$ cat src/rtl/sar_search_16bit.sv
// Successive-approximation search controller: drives the probe operand of an
// external comparator MSB first and rebuilds the unknown target from its flags.
module sar_search_16bit #(
   parameter int bit_size = 15
) (
   input  logic                clk,
   input  logic                rst,
   input  logic                start,
   input  logic                gt_in,
   input  logic                eq_in,
   input  logic                lt_in,
   output logic [bit_size:0]   probe,
   output logic                busy,
   output logic                done,
   output logic                found,
   output logic [bit_size:0]   result
);

   localparam int W  = bit_size + 1;
   localparam int IW = $clog2(W);

   typedef enum logic [0:0] {
      IDLE    = 1'b0,
      COMPARE = 1'b1
   } state_t;

   state_t          state_r, next_state_s;
   logic [W-1:0]    acc_r, acc_next_s, acc_upd_s;
   logic [IW-1:0]   idx_r, idx_next_s;
   logic [W-1:0]    probe_r, probe_next_s;
   logic [W-1:0]    result_r, result_next_s;
   logic            found_r, found_next_s;
   logic            done_r, done_next_s;
   logic            busy_r;

   // State register
   always_ff @(posedge clk) begin
      if (rst) begin
         state_r <= IDLE;
      end else begin
         state_r <= next_state_s;
      end
   end

   // Next-state decode
   always_comb begin
      next_state_s = state_r;
      case (state_r)
         IDLE: begin
            if (start) begin
               next_state_s = COMPARE;
            end else begin
               next_state_s = IDLE;
            end
         end
         COMPARE: begin
            if (eq_in || (idx_r == {IW{1'b0}})) begin
               next_state_s = IDLE;
            end else begin
               next_state_s = COMPARE;
            end
         end
         default: next_state_s = IDLE;
      endcase
   end

   // Datapath and output next values; lt_in is implied by the absence of eq/gt
   always_comb begin
      acc_next_s    = acc_r;
      idx_next_s    = idx_r;
      probe_next_s  = probe_r;
      result_next_s = result_r;
      found_next_s  = found_r;
      done_next_s   = 1'b0;
      acc_upd_s     = gt_in ? acc_r : probe_r;
      case (state_r)
         IDLE: begin
            if (start) begin
               acc_next_s   = {W{1'b0}};
               idx_next_s   = IW'(bit_size);
               probe_next_s = {1'b1, {(W-1){1'b0}}};
               found_next_s = 1'b0;
            end else begin
               acc_next_s   = acc_r;
            end
         end
         COMPARE: begin
            if (eq_in) begin
               result_next_s = probe_r;
               found_next_s  = 1'b1;
               done_next_s   = 1'b1;
            end else if (idx_r == {IW{1'b0}}) begin
               acc_next_s    = acc_upd_s;
               result_next_s = acc_upd_s;
               found_next_s  = 1'b0;
               done_next_s   = 1'b1;
            end else begin
               acc_next_s    = acc_upd_s;
               idx_next_s    = idx_r - {{(IW-1){1'b0}}, 1'b1};
               probe_next_s  = acc_upd_s | ({{(W-1){1'b0}}, 1'b1} << (idx_r - {{(IW-1){1'b0}}, 1'b1}));
            end
         end
         default: begin
            done_next_s = 1'b0;
         end
      endcase
   end

   // Registered datapath and outputs
   always_ff @(posedge clk) begin
      if (rst) begin
         acc_r    <= {W{1'b0}};
         idx_r    <= {IW{1'b0}};
         probe_r  <= {W{1'b0}};
         result_r <= {W{1'b0}};
         found_r  <= 1'b0;
         done_r   <= 1'b0;
         busy_r   <= 1'b0;
      end else begin
         acc_r    <= acc_next_s;
         idx_r    <= idx_next_s;
         probe_r  <= probe_next_s;
         result_r <= result_next_s;
         found_r  <= found_next_s;
         done_r   <= done_next_s;
         busy_r   <= (next_state_s == COMPARE);
      end
   end

   assign probe  = probe_r;
   assign busy   = busy_r;
   assign done   = done_r;
   assign found  = found_r;
   assign result = result_r;

endmodule

$ cat config.mk
export PLATFORM = asap7
export DESIGN_NAME = sar_search_16bit
export DESIGN_NICKNAME = d
export VERILOG_FILES = /design/src/rtl/sar_search_16bit.sv
export SDC_FILE = /design/constraint.sdc
export NUM_CORES = 1
export LEC_CHECK = 0
export ABC_CLOCK_PERIOD_IN_PS = 410
export BUFFER_PORTS_ARGS = -buffer_cell BUFx4_ASAP7_75t_R
export CAP_MARGIN = 20
export CORE_UTILIZATION = 58
export CORNER = WC
export DETAILED_ROUTE_END_ITERATION = 8
export HOLD_SLACK_MARGIN = 12.0
export PLACE_DENSITY = 0.93
export SLEW_MARGIN = 20
export SYNTH_ARGS = -nofsm -noshare
export SYNTH_HDL_FRONTEND = slang
export SYNTH_SLANG_ARGS = --single-unit
$ cat constraint.sdc
# times in ps, capacitances in fF
create_clock -name clk -period 410 [get_ports clk]
set_input_delay 102.5 -clock clk [delete_from_list [all_inputs] [get_ports clk]]
set_output_delay 102.5 -clock clk [all_outputs]
set_load 1 [all_outputs]
# Word level (Yosys, flattened, before mapping)
# Cells that the tools add are included.
# Widths: inputs -> output; s select.
word_totals:
  regBits: 55
  wordCells: 46
classes:
  n_addsub: 1
  n_bitwise: 2
  n_shift: 1
  n_reduce_logical: 8
  n_mux: 23
  n_eq_ne: 4
ops:
  columns: ["operator", "n"]
  rows:
  - ["$mux 16", 8]
  - ["$pmux 16 s2", 2]
  - ["$or 16x16->16", 1]
  - ["$shl 1x4->16 const A", 1]
  - ["$mux 4", 3]
  - ["$pmux 4 s2", 1]
  - ["$mux 1", 7]
  - ["$ne 2x2->1 const B", 3]
  - ["$reduce_and 2->1", 3]
  - ["$logic_not 4->1", 1]
  - ["$pmux 1 s2", 2]
  - ["$sub 4x1->4 const B", 1]
  - ["$ne 3x2->1 const B", 1]
  - ["$reduce_and 3->1", 1]
  - ["$reduce_bool 2->1", 1]
  - ["$reduce_or 2->1", 1]
  - ["$logic_or 1x1->1", 1]
  - ["$not 1->1", 1]

# Logic depth before layout (Yosys ltp)
# Gate-level depths: netlist (run 1).
logic_depth:
  word_depth: 6
  mapped_depth: 6

# Least setup slack after synthesis (run 1)
# OpenSTA, ideal clock, no wires.
synth_path:
  path_type: "flip-flop to flip-flop"
  startpoint: "reg busy (netlist name)"
  endpoint: "reg probe_r[7], in the netlist probe[7]"
  arrival_ps: 331.7
  setup_ps: 29.9
  path_slack_ps: 48.4
  stages_incl_launch_ff: 6
  period_less_slack_ps: 361.6
  path_cell_list: "DFFHQNx1 NAND2x1 OAI21x1 BUFx3 OR3x1 OAI21x1"
synth_lines:
  columns: ["element", "line", "rtl"]
  rows:
  - ["end signal: assignment", "114", "probe_r <= {W{1'b0}};"]
  - ["end signal: assignment", "122", "probe_r <= probe_next_s;"]
  - ["end: declaration", "30", "logic [W-1:0] probe_r, probe_next_s;"]

# Worst setup path after layout (run 1)
layout_path:
  startpoint: "reg idx_r[1]"
  endpoint: "reg probe_r[1], in the netlist probe[1]"
layout_between:
  elab_chain_len: 6
  elab_cells_between_ends: 9
layout_lines:
  columns: ["element", "line", "rtl"]
  rows:
  - ["start: declaration", "29", "logic [IW-1:0] idx_r, idx_next_s;"]
  - ["start signal: assignment", "113", "idx_r <= {IW{1'b0}};"]
  - ["start signal: assignment", "121", "idx_r <= idx_next_s;"]
  - ["$sub 4x1->4", "100", "probe_next_s = acc_upd_s | ({{(W-1){1'b0}}, 1'b1} << (idx_r - {{(IW-1){1'b0}}, 1'b1}));"]
  - ["$shl 1x4->16", "100", null]
  - ["$or 16x16->16", "100", null]
  - ["$mux 16", "92", "end else if (idx_r == {IW{1'b0}}) begin"]
  - ["$mux 16", "88", "if (eq_in) begin"]
  - ["$pmux 16 s2", "76", "case (state_r)"]
# Several ways; a longest one is shown, not always the timed one. The select of a mux whose other input is x is not followed.
# A chain may end at the register's enable or synchronous reset.

==> metrics.txt, run 1 <==
crit-path cells=AND4x1 > OAI21x1 > BUFx2 > OR3x1 > OAI21x1; TritonCTS clock tree=built; Worst Setup Start Kind=flop; Final Hold Vio Count=0; most frequent cells in the layout=DFFHQNx1 (55), INVx1 (43), BUFx4 (39), AND2x2 (34), AO21x1 (29); clock buffer depth=2; Setup Crit Path Kind=flop to flop; drt pass-1 iters=4; CP required=475 ps; die span in y=10.47 um; Avg WL per Cell=1.851 um; RSZ-0062 raised after global routing=no; gr ovfl total=0; vias per cell=7.167; Area contributors post-synth=DFFHQNx1 (39%), AND2x2 (7.2%), AO21x1 (6.1%), AO221x1 (6.0%), OAI22x1 (5.6%); post-route DRC violation count=0; Hold Path Class=input pin to flop; Post-Syn Area=41.57 sq um; DP Wirelength=535.3 um; number of diodes=0; pwr dens=5155 nW/um^2; crit path max fanout=8; number of core rows=31; clock sinks=55; period utilization=92.94%; worst vdd ir=0.001687 V; Initial Utilization=58.95%; first-pass GRT wire length=1280 um; WP data arrival=446 ps; cell repeated most along the worst path=OAI21x1; Gate Count Post-Synth=329; initial DRC count=131; clock-pin slew on the worst setup and hold paths=73 ps; Layout Skew=9.308 ps; Slew HR=35.31%; max-cap violations=0; Crit-path slowest cell=DFFHQNx1; Synth warnings=1; layout net count=368; fillers=329; largest area contributor in the netlist=DFFHQNx1; All-Layer GR Usage=8.884%; sequential cell area fraction in the yosys report=38.58%; # Post-CTS Setup Buffers=0; drt total wl=785 um; Mapped Nets=335; die footprint=109.5 sq um; Yosys cell types=26; slowest cell delay on critical path=98 ps; Die X=10.47 um; H-tree Lvls=2; Mean Syn Cell Area=0.1263 sq um; minimum clock period=381.0 ps; max-slew violations=0; f_max=2624 MHz; port bufs=39; Total Neg Setup Slack=0 ps; share of cells above drive strength 1=29.83%; Leakage=0.6353 uW; worst skew pair latency=88 ps; Worst Setup End Kind=flop; Core ar.=70.51 sq um; via count=3039; top-area cell type share of the netlist area=38.58%; placed instance area=46.47 sq um; area growth from synthesis to layout=13.43%; WHS=43.26 ps; Ports=41; post-route design area=47.15 sq um; TritonCTS buffer count=5; vias in the first global route=2862; gpl congestion=0.5436; post-route ant nets=0; most common cell after layout, fill and taps aside=DFFHQNx1; Slew @ Worst Pin=207.0 ps; final setup fails=0; post_cts resized=0; status=completed; clk root buf=BUFx2; Synth Register Bits=55; hold buffers post-CTS=0; largest net degree at the start of global routing=34
## area by class of cell
| type | count | area [sq um] | area share [%] |
|---|---|---|---|
| Tap cell | 62 | 1.808 | 3.834 |
| Inverter | 44 | 1.954 | 4.143 |
| Clock buffer | 7 | 0.6853 | 1.453 |
| Sequential cell | 55 | 16.04 | 34.01 |
| Multi-Input combinational cell | 201 | 21.23 | 45.02 |
| Timing Repair Buffer | 55 | 5.438 | 11.53 |
## registers in the layout, summed over array words and instances, names as in the netlist
name and count:
found 1, busy 1, idx_r 4, result 16
acc_r 16, done 1, probe 16
## synth_stat cells
| master | instances |
|---|---|
| DFFHQNx1 | 55 |
| INVx1 | 43 |
| AND2x2 | 34 |
| AO21x1 | 29 |
| NAND2x1 | 24 |
| BUFx2 | 21 |
| OR3x1 | 20 |
| AOI21x1 | 19 |
| AO221x1 | 17 |
| OAI22x1 | 16 |
| OAI21x1 | 13 |
| OR4x1 | 9 |
| BUFx3 | 6 |
| OA211x2 | 6 |
| AOI211x1 | 3 |
| BUFx6f | 2 |
| NOR2x1 | 2 |
| OR2x2 | 2 |
| AND3x1 | 1 |
| AND4x1 | 1 |
| AO32x1 | 1 |
| INVx3 | 1 |
| NAND2x2 | 1 |
| OA21x2 | 1 |
| OR5x1 | 1 |
| XNOR2x2 | 1 |
## per-stage QoR
| stage | utilization [%] | power, uW | instances | setup slack, ps |
|---|---|---|---|---|
| global route | 66.87 | 249.6 | 424 | 17.32 |
| detailed placement | 65.90 | 189.6 | 417 | 22.13 |
| finish | 66.87 | 243.1 | 424 | 28.96 |
| global placement | 65.90 | 188.7 | 417 | 25.57 |
| floorplan | - | 180.0 | 329 | 48.42 |
| CTS | 66.87 | 242.9 | 424 | 30.52 |
## layer usage
metal	vias up	wire length (um)	share of wire (%)	global-route usage (%)
M1	1188	-	-	-
M2	1612	281	36	19.20
M3	205	387	49	18.60
M4	34	88	11	2.314
M5	0	28	3.6	3.021
M6	0	0	0	0
M7	-	0	0	0
## path summary, 6_finish.rpt
kind	from	end	slack (ps)	depth (start not counted)
worst max-delay path	idx_r[1]	probe[1]	29	5
worst min register to register	result[6]	result[6]	101	3
worst max register to register	idx_r[1]	probe[1]	29	5
worst min-delay path	rst	probe[4]	43	2
## logic make-up (layout without fill, tap and decap cells)
family / count (synthesis) / in the layout / share of synthesized area [%]
AO/OA/AOI/OAI: 105 / 105 / 30.13
XOR/XNOR: 1 / 1 / 0.3858
buffers and inverters: 73 / 106 / 10.35
flip-flops: 55 / 55 / 38.58
AND/OR/NAND/NOR: 95 / 95 / 20.55
## report_power, final
group          internal [uW]  switching (uW)
combinational           21.1            29.0
sequential               131            3.57
clock                   21.4            36.7
total                    173            69.3
## critical path: cells and delay by family, from the launching register on
family | cells | cell delay, ps
AO/OA/AOI/OAI | 2 | 58
buffers and inverters | 1 | 57
flip-flops | 1 | 98
AND/OR/NAND/NOR | 2 | 142
Power figures use the tool's default switching activity.
==> run 2, diff against run 1 <==
--- a/config.mk
+++ b/config.mk
@@ -5,14 +5,14 @@
 export SDC_FILE = /design/constraint.sdc
 export NUM_CORES = 1
 export LEC_CHECK = 0
-export ABC_CLOCK_PERIOD_IN_PS = 410
+export ABC_CLOCK_PERIOD_IN_PS = 320
 export BUFFER_PORTS_ARGS = -buffer_cell BUFx4_ASAP7_75t_R
 export CAP_MARGIN = 20
-export CORE_UTILIZATION = 58
+export CORE_UTILIZATION = 52
 export CORNER = WC
 export DETAILED_ROUTE_END_ITERATION = 8
 export HOLD_SLACK_MARGIN = 12.0
-export PLACE_DENSITY = 0.93
+export PLACE_DENSITY = 0.89
 export SLEW_MARGIN = 20
 export SYNTH_ARGS = -nofsm -noshare
 export SYNTH_HDL_FRONTEND = slang
==> constraint.sdc (replaced) <==
# times in ps, capacitances in fF
create_clock -name clk -period 320 [get_ports clk]
set_input_delay 80 -clock clk [delete_from_list [all_inputs] [get_ports clk]]
set_output_delay 80 -clock clk [all_outputs]
set_load 1 [all_outputs]
==> run 2 against run 1 <==
Against the previous run: worst hold slack worse by 1.1 ps; power up 48%; clock power up 68%; the flow now finishes with violations (setup timing); largest cell class unchanged; wire length increased by 21%; clock skew grew 1.3 ps; combinational power grew 81%; register-to-register slack got worse by 73 ps; non-clock buffer count is 88 higher; global-route usage is 0.29 points higher; core utilization rose by 6.5 points; clock-buffer cell count unchanged.
==> metrics.txt, run 2 (synthesis gave the netlist of run 1 again) <==
WP data arrival=286 ps (-160 ps); largest net degree at the start of global routing=31 (-8.8%); max-slew violations=0 (unchanged); die span in y=10.94 um (+4.5%); vias in the first global route=3148 (+10%); DP Wirelength=587.9 um (+9.8%); Worst Setup End Kind=primary output; Slew @ Worst Pin=95.30 ps (-111.7 ps); CP required=240 ps (-235 ps); via count=3489 (+15%); Final Hold Vio Count=0 (unchanged); Initial Utilization=54.00% (-5.0 points); layout net count=457 (+24%); Core ar.=76.98 sq um (+9.2%); most frequent cells in the layout=BUFx2 (80), DFFHQNx1 (55), INVx1 (40), BUFx4f (35), AND2x2 (34); status=complete, but fails checks; reg2reg end=acc_r[7]; share of cells above drive strength 1=45.13% (+15 points); initial DRC count=84 (-36%); clock-pin slew on the worst setup and hold paths=85 ps (+12 ps); minimum clock period=366.0 ps; drt total wl=953 um (+21%); Avg WL per Cell=1.847 um (-0.24%); period utilization=114.4%; first-pass GRT wire length=1451 um (+13%); Setup Crit Path Kind=flop to primary output; crit path max fanout=2 (-6); failing checks=setup timing; crit path from=busy; Worst R2R Start=busy; Core Util, Final=73.37% (+6.5 points); R2R Setup Slk=-44 ps (-73 ps); Hold Crit Start=rst; final setup fails=72 (+72); gr ovfl total=0 (unchanged); number of core rows=32 (+3.2%); RSZ-0062 raised after global routing=yes; worst vdd ir=0.003224 V (+91%); post-route ant nets=0 (unchanged); worst slack, placed=-24.74 ps (-46.87 ps); worst setup margin=-45.97 ps (-74.93 ps); area growth from synthesis to layout=35.88%; Worst Hold Path EP=probe[12]; Die X=10.94 um (+4.5%); clock sinks=55 (unchanged); Leakage=0.8409 uW (+32%); gpl congestion=0.5376 (-1.1%); TritonCTS buffer count=5 (unchanged); TritonCTS clock tree=built; clk root buf=BUFx2; number of diodes=0 (unchanged); vias per cell=6.762 (-5.7%); port bufs=39 (unchanged); hold path depth=3 (+1); pwr dens=6374 nW/um^2 (+24%); Slew HR=70.22% (+35 points); clock buffer depth=2 (unchanged); All-Layer GR Usage=9.176% (+0.29 points); f_max=2732 MHz; total power=360.0 uW (+48%); Worst Setup Start Kind=flop; H-tree Lvls=2 (unchanged); most common cell after layout, fill and taps aside=BUFx2; placed cells=444 (+6.5%); Layout Skew=10.57 ps (+1.260 ps); worst skew pair latency=93 ps (+6 ps); non-filler cells, final=516 (+22%); post-route DRC violation count=0 (unchanged); worst r2r path cells=7 (+2); Hold Path Class=input pin to flop; max-cap violations=0 (unchanged); Ports=41 (unchanged); drt pass-1 iters=4 (unchanged); die footprint=119.7 sq um (+9.3%)
[run 2: worst max path at each step]
stage | end | slack, ps | cells past startpoint
after floorplan | probe[7] | -33 | 6
after global placement | probe[4] | -20 | 6
after detailed placement | probe[1] | -25 | 6
after CTS | busy | -43 | 4
after global routing | busy | -58 | 4
final | busy | -46 | 4
[run 2: timing repair]
| action | 4_1_cts | 5_1_grt |
|---|---|---|
| hold endpoints to repair | 0 | 0 |
| setup buffers | 40 | 23 |
| pin swaps | 4 | 12 |
| cloned | 1 | 1 |
| resized for setup | 43 | 20 |
| endpoints found under the setup margin | 81 | 88 |
| hold buffers | 0 | 0 |
[run 2: per-layer routing]
layer	GRT usage, %	routed length, um	up-vias
M1	-	-	1368
M2	19.83	326	1861
M3	19.47	499	229
M4	2.360	105	31
M5	2.692	22	0
M6	0	0	0
M7	0	0	-
[run 2: per-stage QoR]
stage	area, sq um	hold WS [ps]	setup TNS (ps)
2_1_floorplan	41.79	99.81	-683.9
3_3_place_gp	49.08	101.4	-464.9
3_5_place_dp	49.08	102.0	-605.1
4_1_cts	54.25	43.96	-873.6
5_1_grt	56.48	39.11	-2222
6_report	56.48	42.20	-1443
[run 2: worst max-delay path, cell delays in order (launching register included)]
cell	delay, ps
DFFHQNx1	102
BUFx6f	34
INVx4	10
BUFx6f	24
BUFx6f	24
[run 2: power by group]
part,leakage (uW),total (uW),internal [uW],switching (uW)
clock,0.0183,97.8,43.7,54.1
combinational,0.680,91.5,45.0,45.9
sequential,0.143,171,168,2.85
[run 2: layout make-up]
class / count / area (sq um)
multi-input combinational: 202 / 21.68
fill: 351 / 20.50
sequential: 55 / 16.04
timing repair buffer: 143 / 13.87
inverter: 44 / 2.012
tap: 64 / 1.866
clock buffer: 7 / 0.9185
clock inverter: 1 / 0.1021
==> run 3, diff against run 2 <==
--- a/config.mk
+++ b/config.mk
@@ -17,3 +17,4 @@
 export SYNTH_ARGS = -nofsm -noshare
 export SYNTH_HDL_FRONTEND = slang
 export SYNTH_SLANG_ARGS = --single-unit
+export TNS_END_PERCENT = 20
==> run 3 against run 2 <==
Against the previous run: the flow still finishes with violations (setup timing); combinational power shrank 6.7%; via count fell by 8.4%; clock-buffer cell count down 1; wire length decreased by 12%; cell area down 6.9%; critical path depth shrank 1; worst setup slack better by 15 ps.
==> metrics.txt, run 3 (synthesis gave the netlist of run 1 again) <==
Core ar.=76.98 sq um (unchanged); Hold Path Class=input pin to flop; crit path max fanout=3 (+1); placed instance area=49.38 sq um (+0.62%); worst skew pair latency=90 ps (-3 ps); vias per cell=6.875 (+1.7%); hold buffers post-CTS=0 (unchanged); Layout Skew=9.714 ps (-0.8548 ps); Die X=10.94 um (unchanged); Leakage=0.7738 uW (-8.0%); crit-path cells=BUFx6f > INVx5 > BUFx6f; number of diodes=0 (unchanged); Setup Crit Path Kind=flop to primary output; Slew @ Worst Pin=170.5 ps (+75.17 ps); Slew HR=46.73% (-23 points); Crit-path slowest cell=DFFHQNx1; placed cells=444 (unchanged); clk root buf=BUFx2; WP data arrival=271 ps (-15 ps); Initial Utilization=54.00% (unchanged); max-slew violations=0 (unchanged); TritonCTS buffer count=5 (unchanged); drt total wl=837 um (-12%); final setup fails=68 (-5.6%); WL M2=295 um (-9.5%); H-tree Lvls=2 (unchanged); worst slack, placed=-27.34 ps (-2.599 ps); gr ovfl total=0 (unchanged); die footprint=119.7 sq um (unchanged); Final Hold Vio Count=0 (unchanged); slowest cell delay on critical path=108 ps (+6 ps); port bufs=39 (unchanged); number of core rows=32 (unchanged); worst setup margin=-31.20 ps (+14.77 ps); area growth from synthesis to layout=26.52%; pwr dens=6147 nW/um^2 (-3.6%); Ports=41 (unchanged); first-pass GRT wire length=1376 um (-5.2%); RSZ-0062 raised after global routing=yes; period utilization=109.8% (-4.6 points); clock buffer depth=2 (unchanged); DP Wirelength=582.6 um (-0.90%); cell repeated most along the worst path=BUFx6f; gpl congestion=0.5372 (about the same); Worst Setup Start Kind=flop; failing checks=setup timing; M3 WL=421 um (-16%); vias in the first global route=2995 (-4.9%); via count=3197 (-8.4%); minimum clock period=351.2 ps (-14.77 ps); die span in y=10.94 um (unchanged); f_max=2847 MHz (+4.2%); layout net count=406 (-11%); Worst path top cell family by delay=flip-flops; max-cap violations=0 (unchanged); post-route DRC violation count=0 (unchanged); post-route ant nets=0 (unchanged); CP bufs+invs=3 (-1); most common cell after layout, fill and taps aside=DFFHQNx1; All-Layer GR Usage=8.700% (-0.48 points); share of cells above drive strength 1=41.40% (-3.7 points); initial DRC count=78 (-7.1%); Worst Setup End Kind=primary output; CP required=240 ps (about the same); worst vdd ir=0.002086 V (-35%); status=complete, but fails checks; wire length on M4=94 um (-10%); TritonCTS clock tree=built; clock-pin slew on the worst setup and hold paths=73 ps (-12 ps); non-filler cells, final=465 (-9.9%); Total Neg Setup Slack=-1090 ps (+352.1 ps); Avg WL per Cell=1.800 um (-2.5%); largest net degree at the start of global routing=37 (+19%); Core Util, Final=68.31% (-5.1 points); post-route design area=52.59 sq um (-6.9%); most frequent cells in the layout=DFFHQNx1 (55), BUFx6f (36), AND2x2 (34), AO21x1 (29), BUFx2 (28); clock sinks=55 (unchanged); drt pass-1 iters=4 (unchanged)
[run 3: cell types whose count changed in the layout (fill, tap and decap cells not counted), moves of 2 or more]
cell    before  now
BUFx2       80   28
BUFx3        8   12
BUFx4f      35   19
BUFx6f      21   36
INVx1       40   26
INVx2        3   17
INVx3        0    2
OR2x2        0    2
OR2x6        2    0
[run 3: layer usage]
layer,vias to the layer above,track usage (%),part of all wire (%)
M1,1265,-,-
M2,1689,19.05,35
M3,216,18.27,50
M4,27,2.193,11
M5,0,2.553,3.1
M6,0,0,0
M7,-,0,0
[run 3: worst min-delay path, stage by stage]
cell and delay [ps]:
BUFx4 37, AO32x1 30, AND2x2 28
[run 3: path summary, 6_finish.rpt]
| kind | startpoint | cells past startpoint | slack, ps | endpoint |
|---|---|---|---|---|
| worst max register to register | busy | 7 | -31 | result[15] |
| worst min register to register | acc_r[8] | 2 | 101 | acc_r[8] |
| worst min-delay path | eq_in | 3 | 52 | found |
| worst max-delay path | busy | 3 | -31 | busy |
[run 3: layout make-up]
| cell class | count | area (sq um) |
|---|---|---|
| clock inverters | 2 | 0.1458 |
| fillers | 368 | 24.39 |
| flip-flops and latches | 55 | 16.04 |
| well taps | 64 | 1.866 |
| clock buffers | 6 | 0.4374 |
| repair buffers | 93 | 10.53 |
| inverters | 44 | 2.231 |
| multi-input cells | 201 | 21.35 |
[run 3: timing repair]
action,4_1_cts,5_1_grt
setup endpoints to repair,69,88
pin swaps,13,3
setup buffers,13,1
resized for setup,40,37
[run 3: report_power, final]
part	leakage [uW]	switching [uW]	internal [uW]
combinational	0.623	43.3	41.4
clock	0.00778	49.2	17.4
sequential	0.143	3.67	168
total	0.774	96.2	226
[run 3: metrics by stage]
| step | hold WS [ps] | power, uW |
|---|---|---|
| after global placement | 100.7 | 253.1 |
| final | 52.00 | 323.3 |
| after floorplan | 100.2 | 230.6 |
| after CTS | 53.40 | 320.4 |
| after detailed placement | 101.5 | 254.1 |
| after global routing | 46.32 | 331.6 |
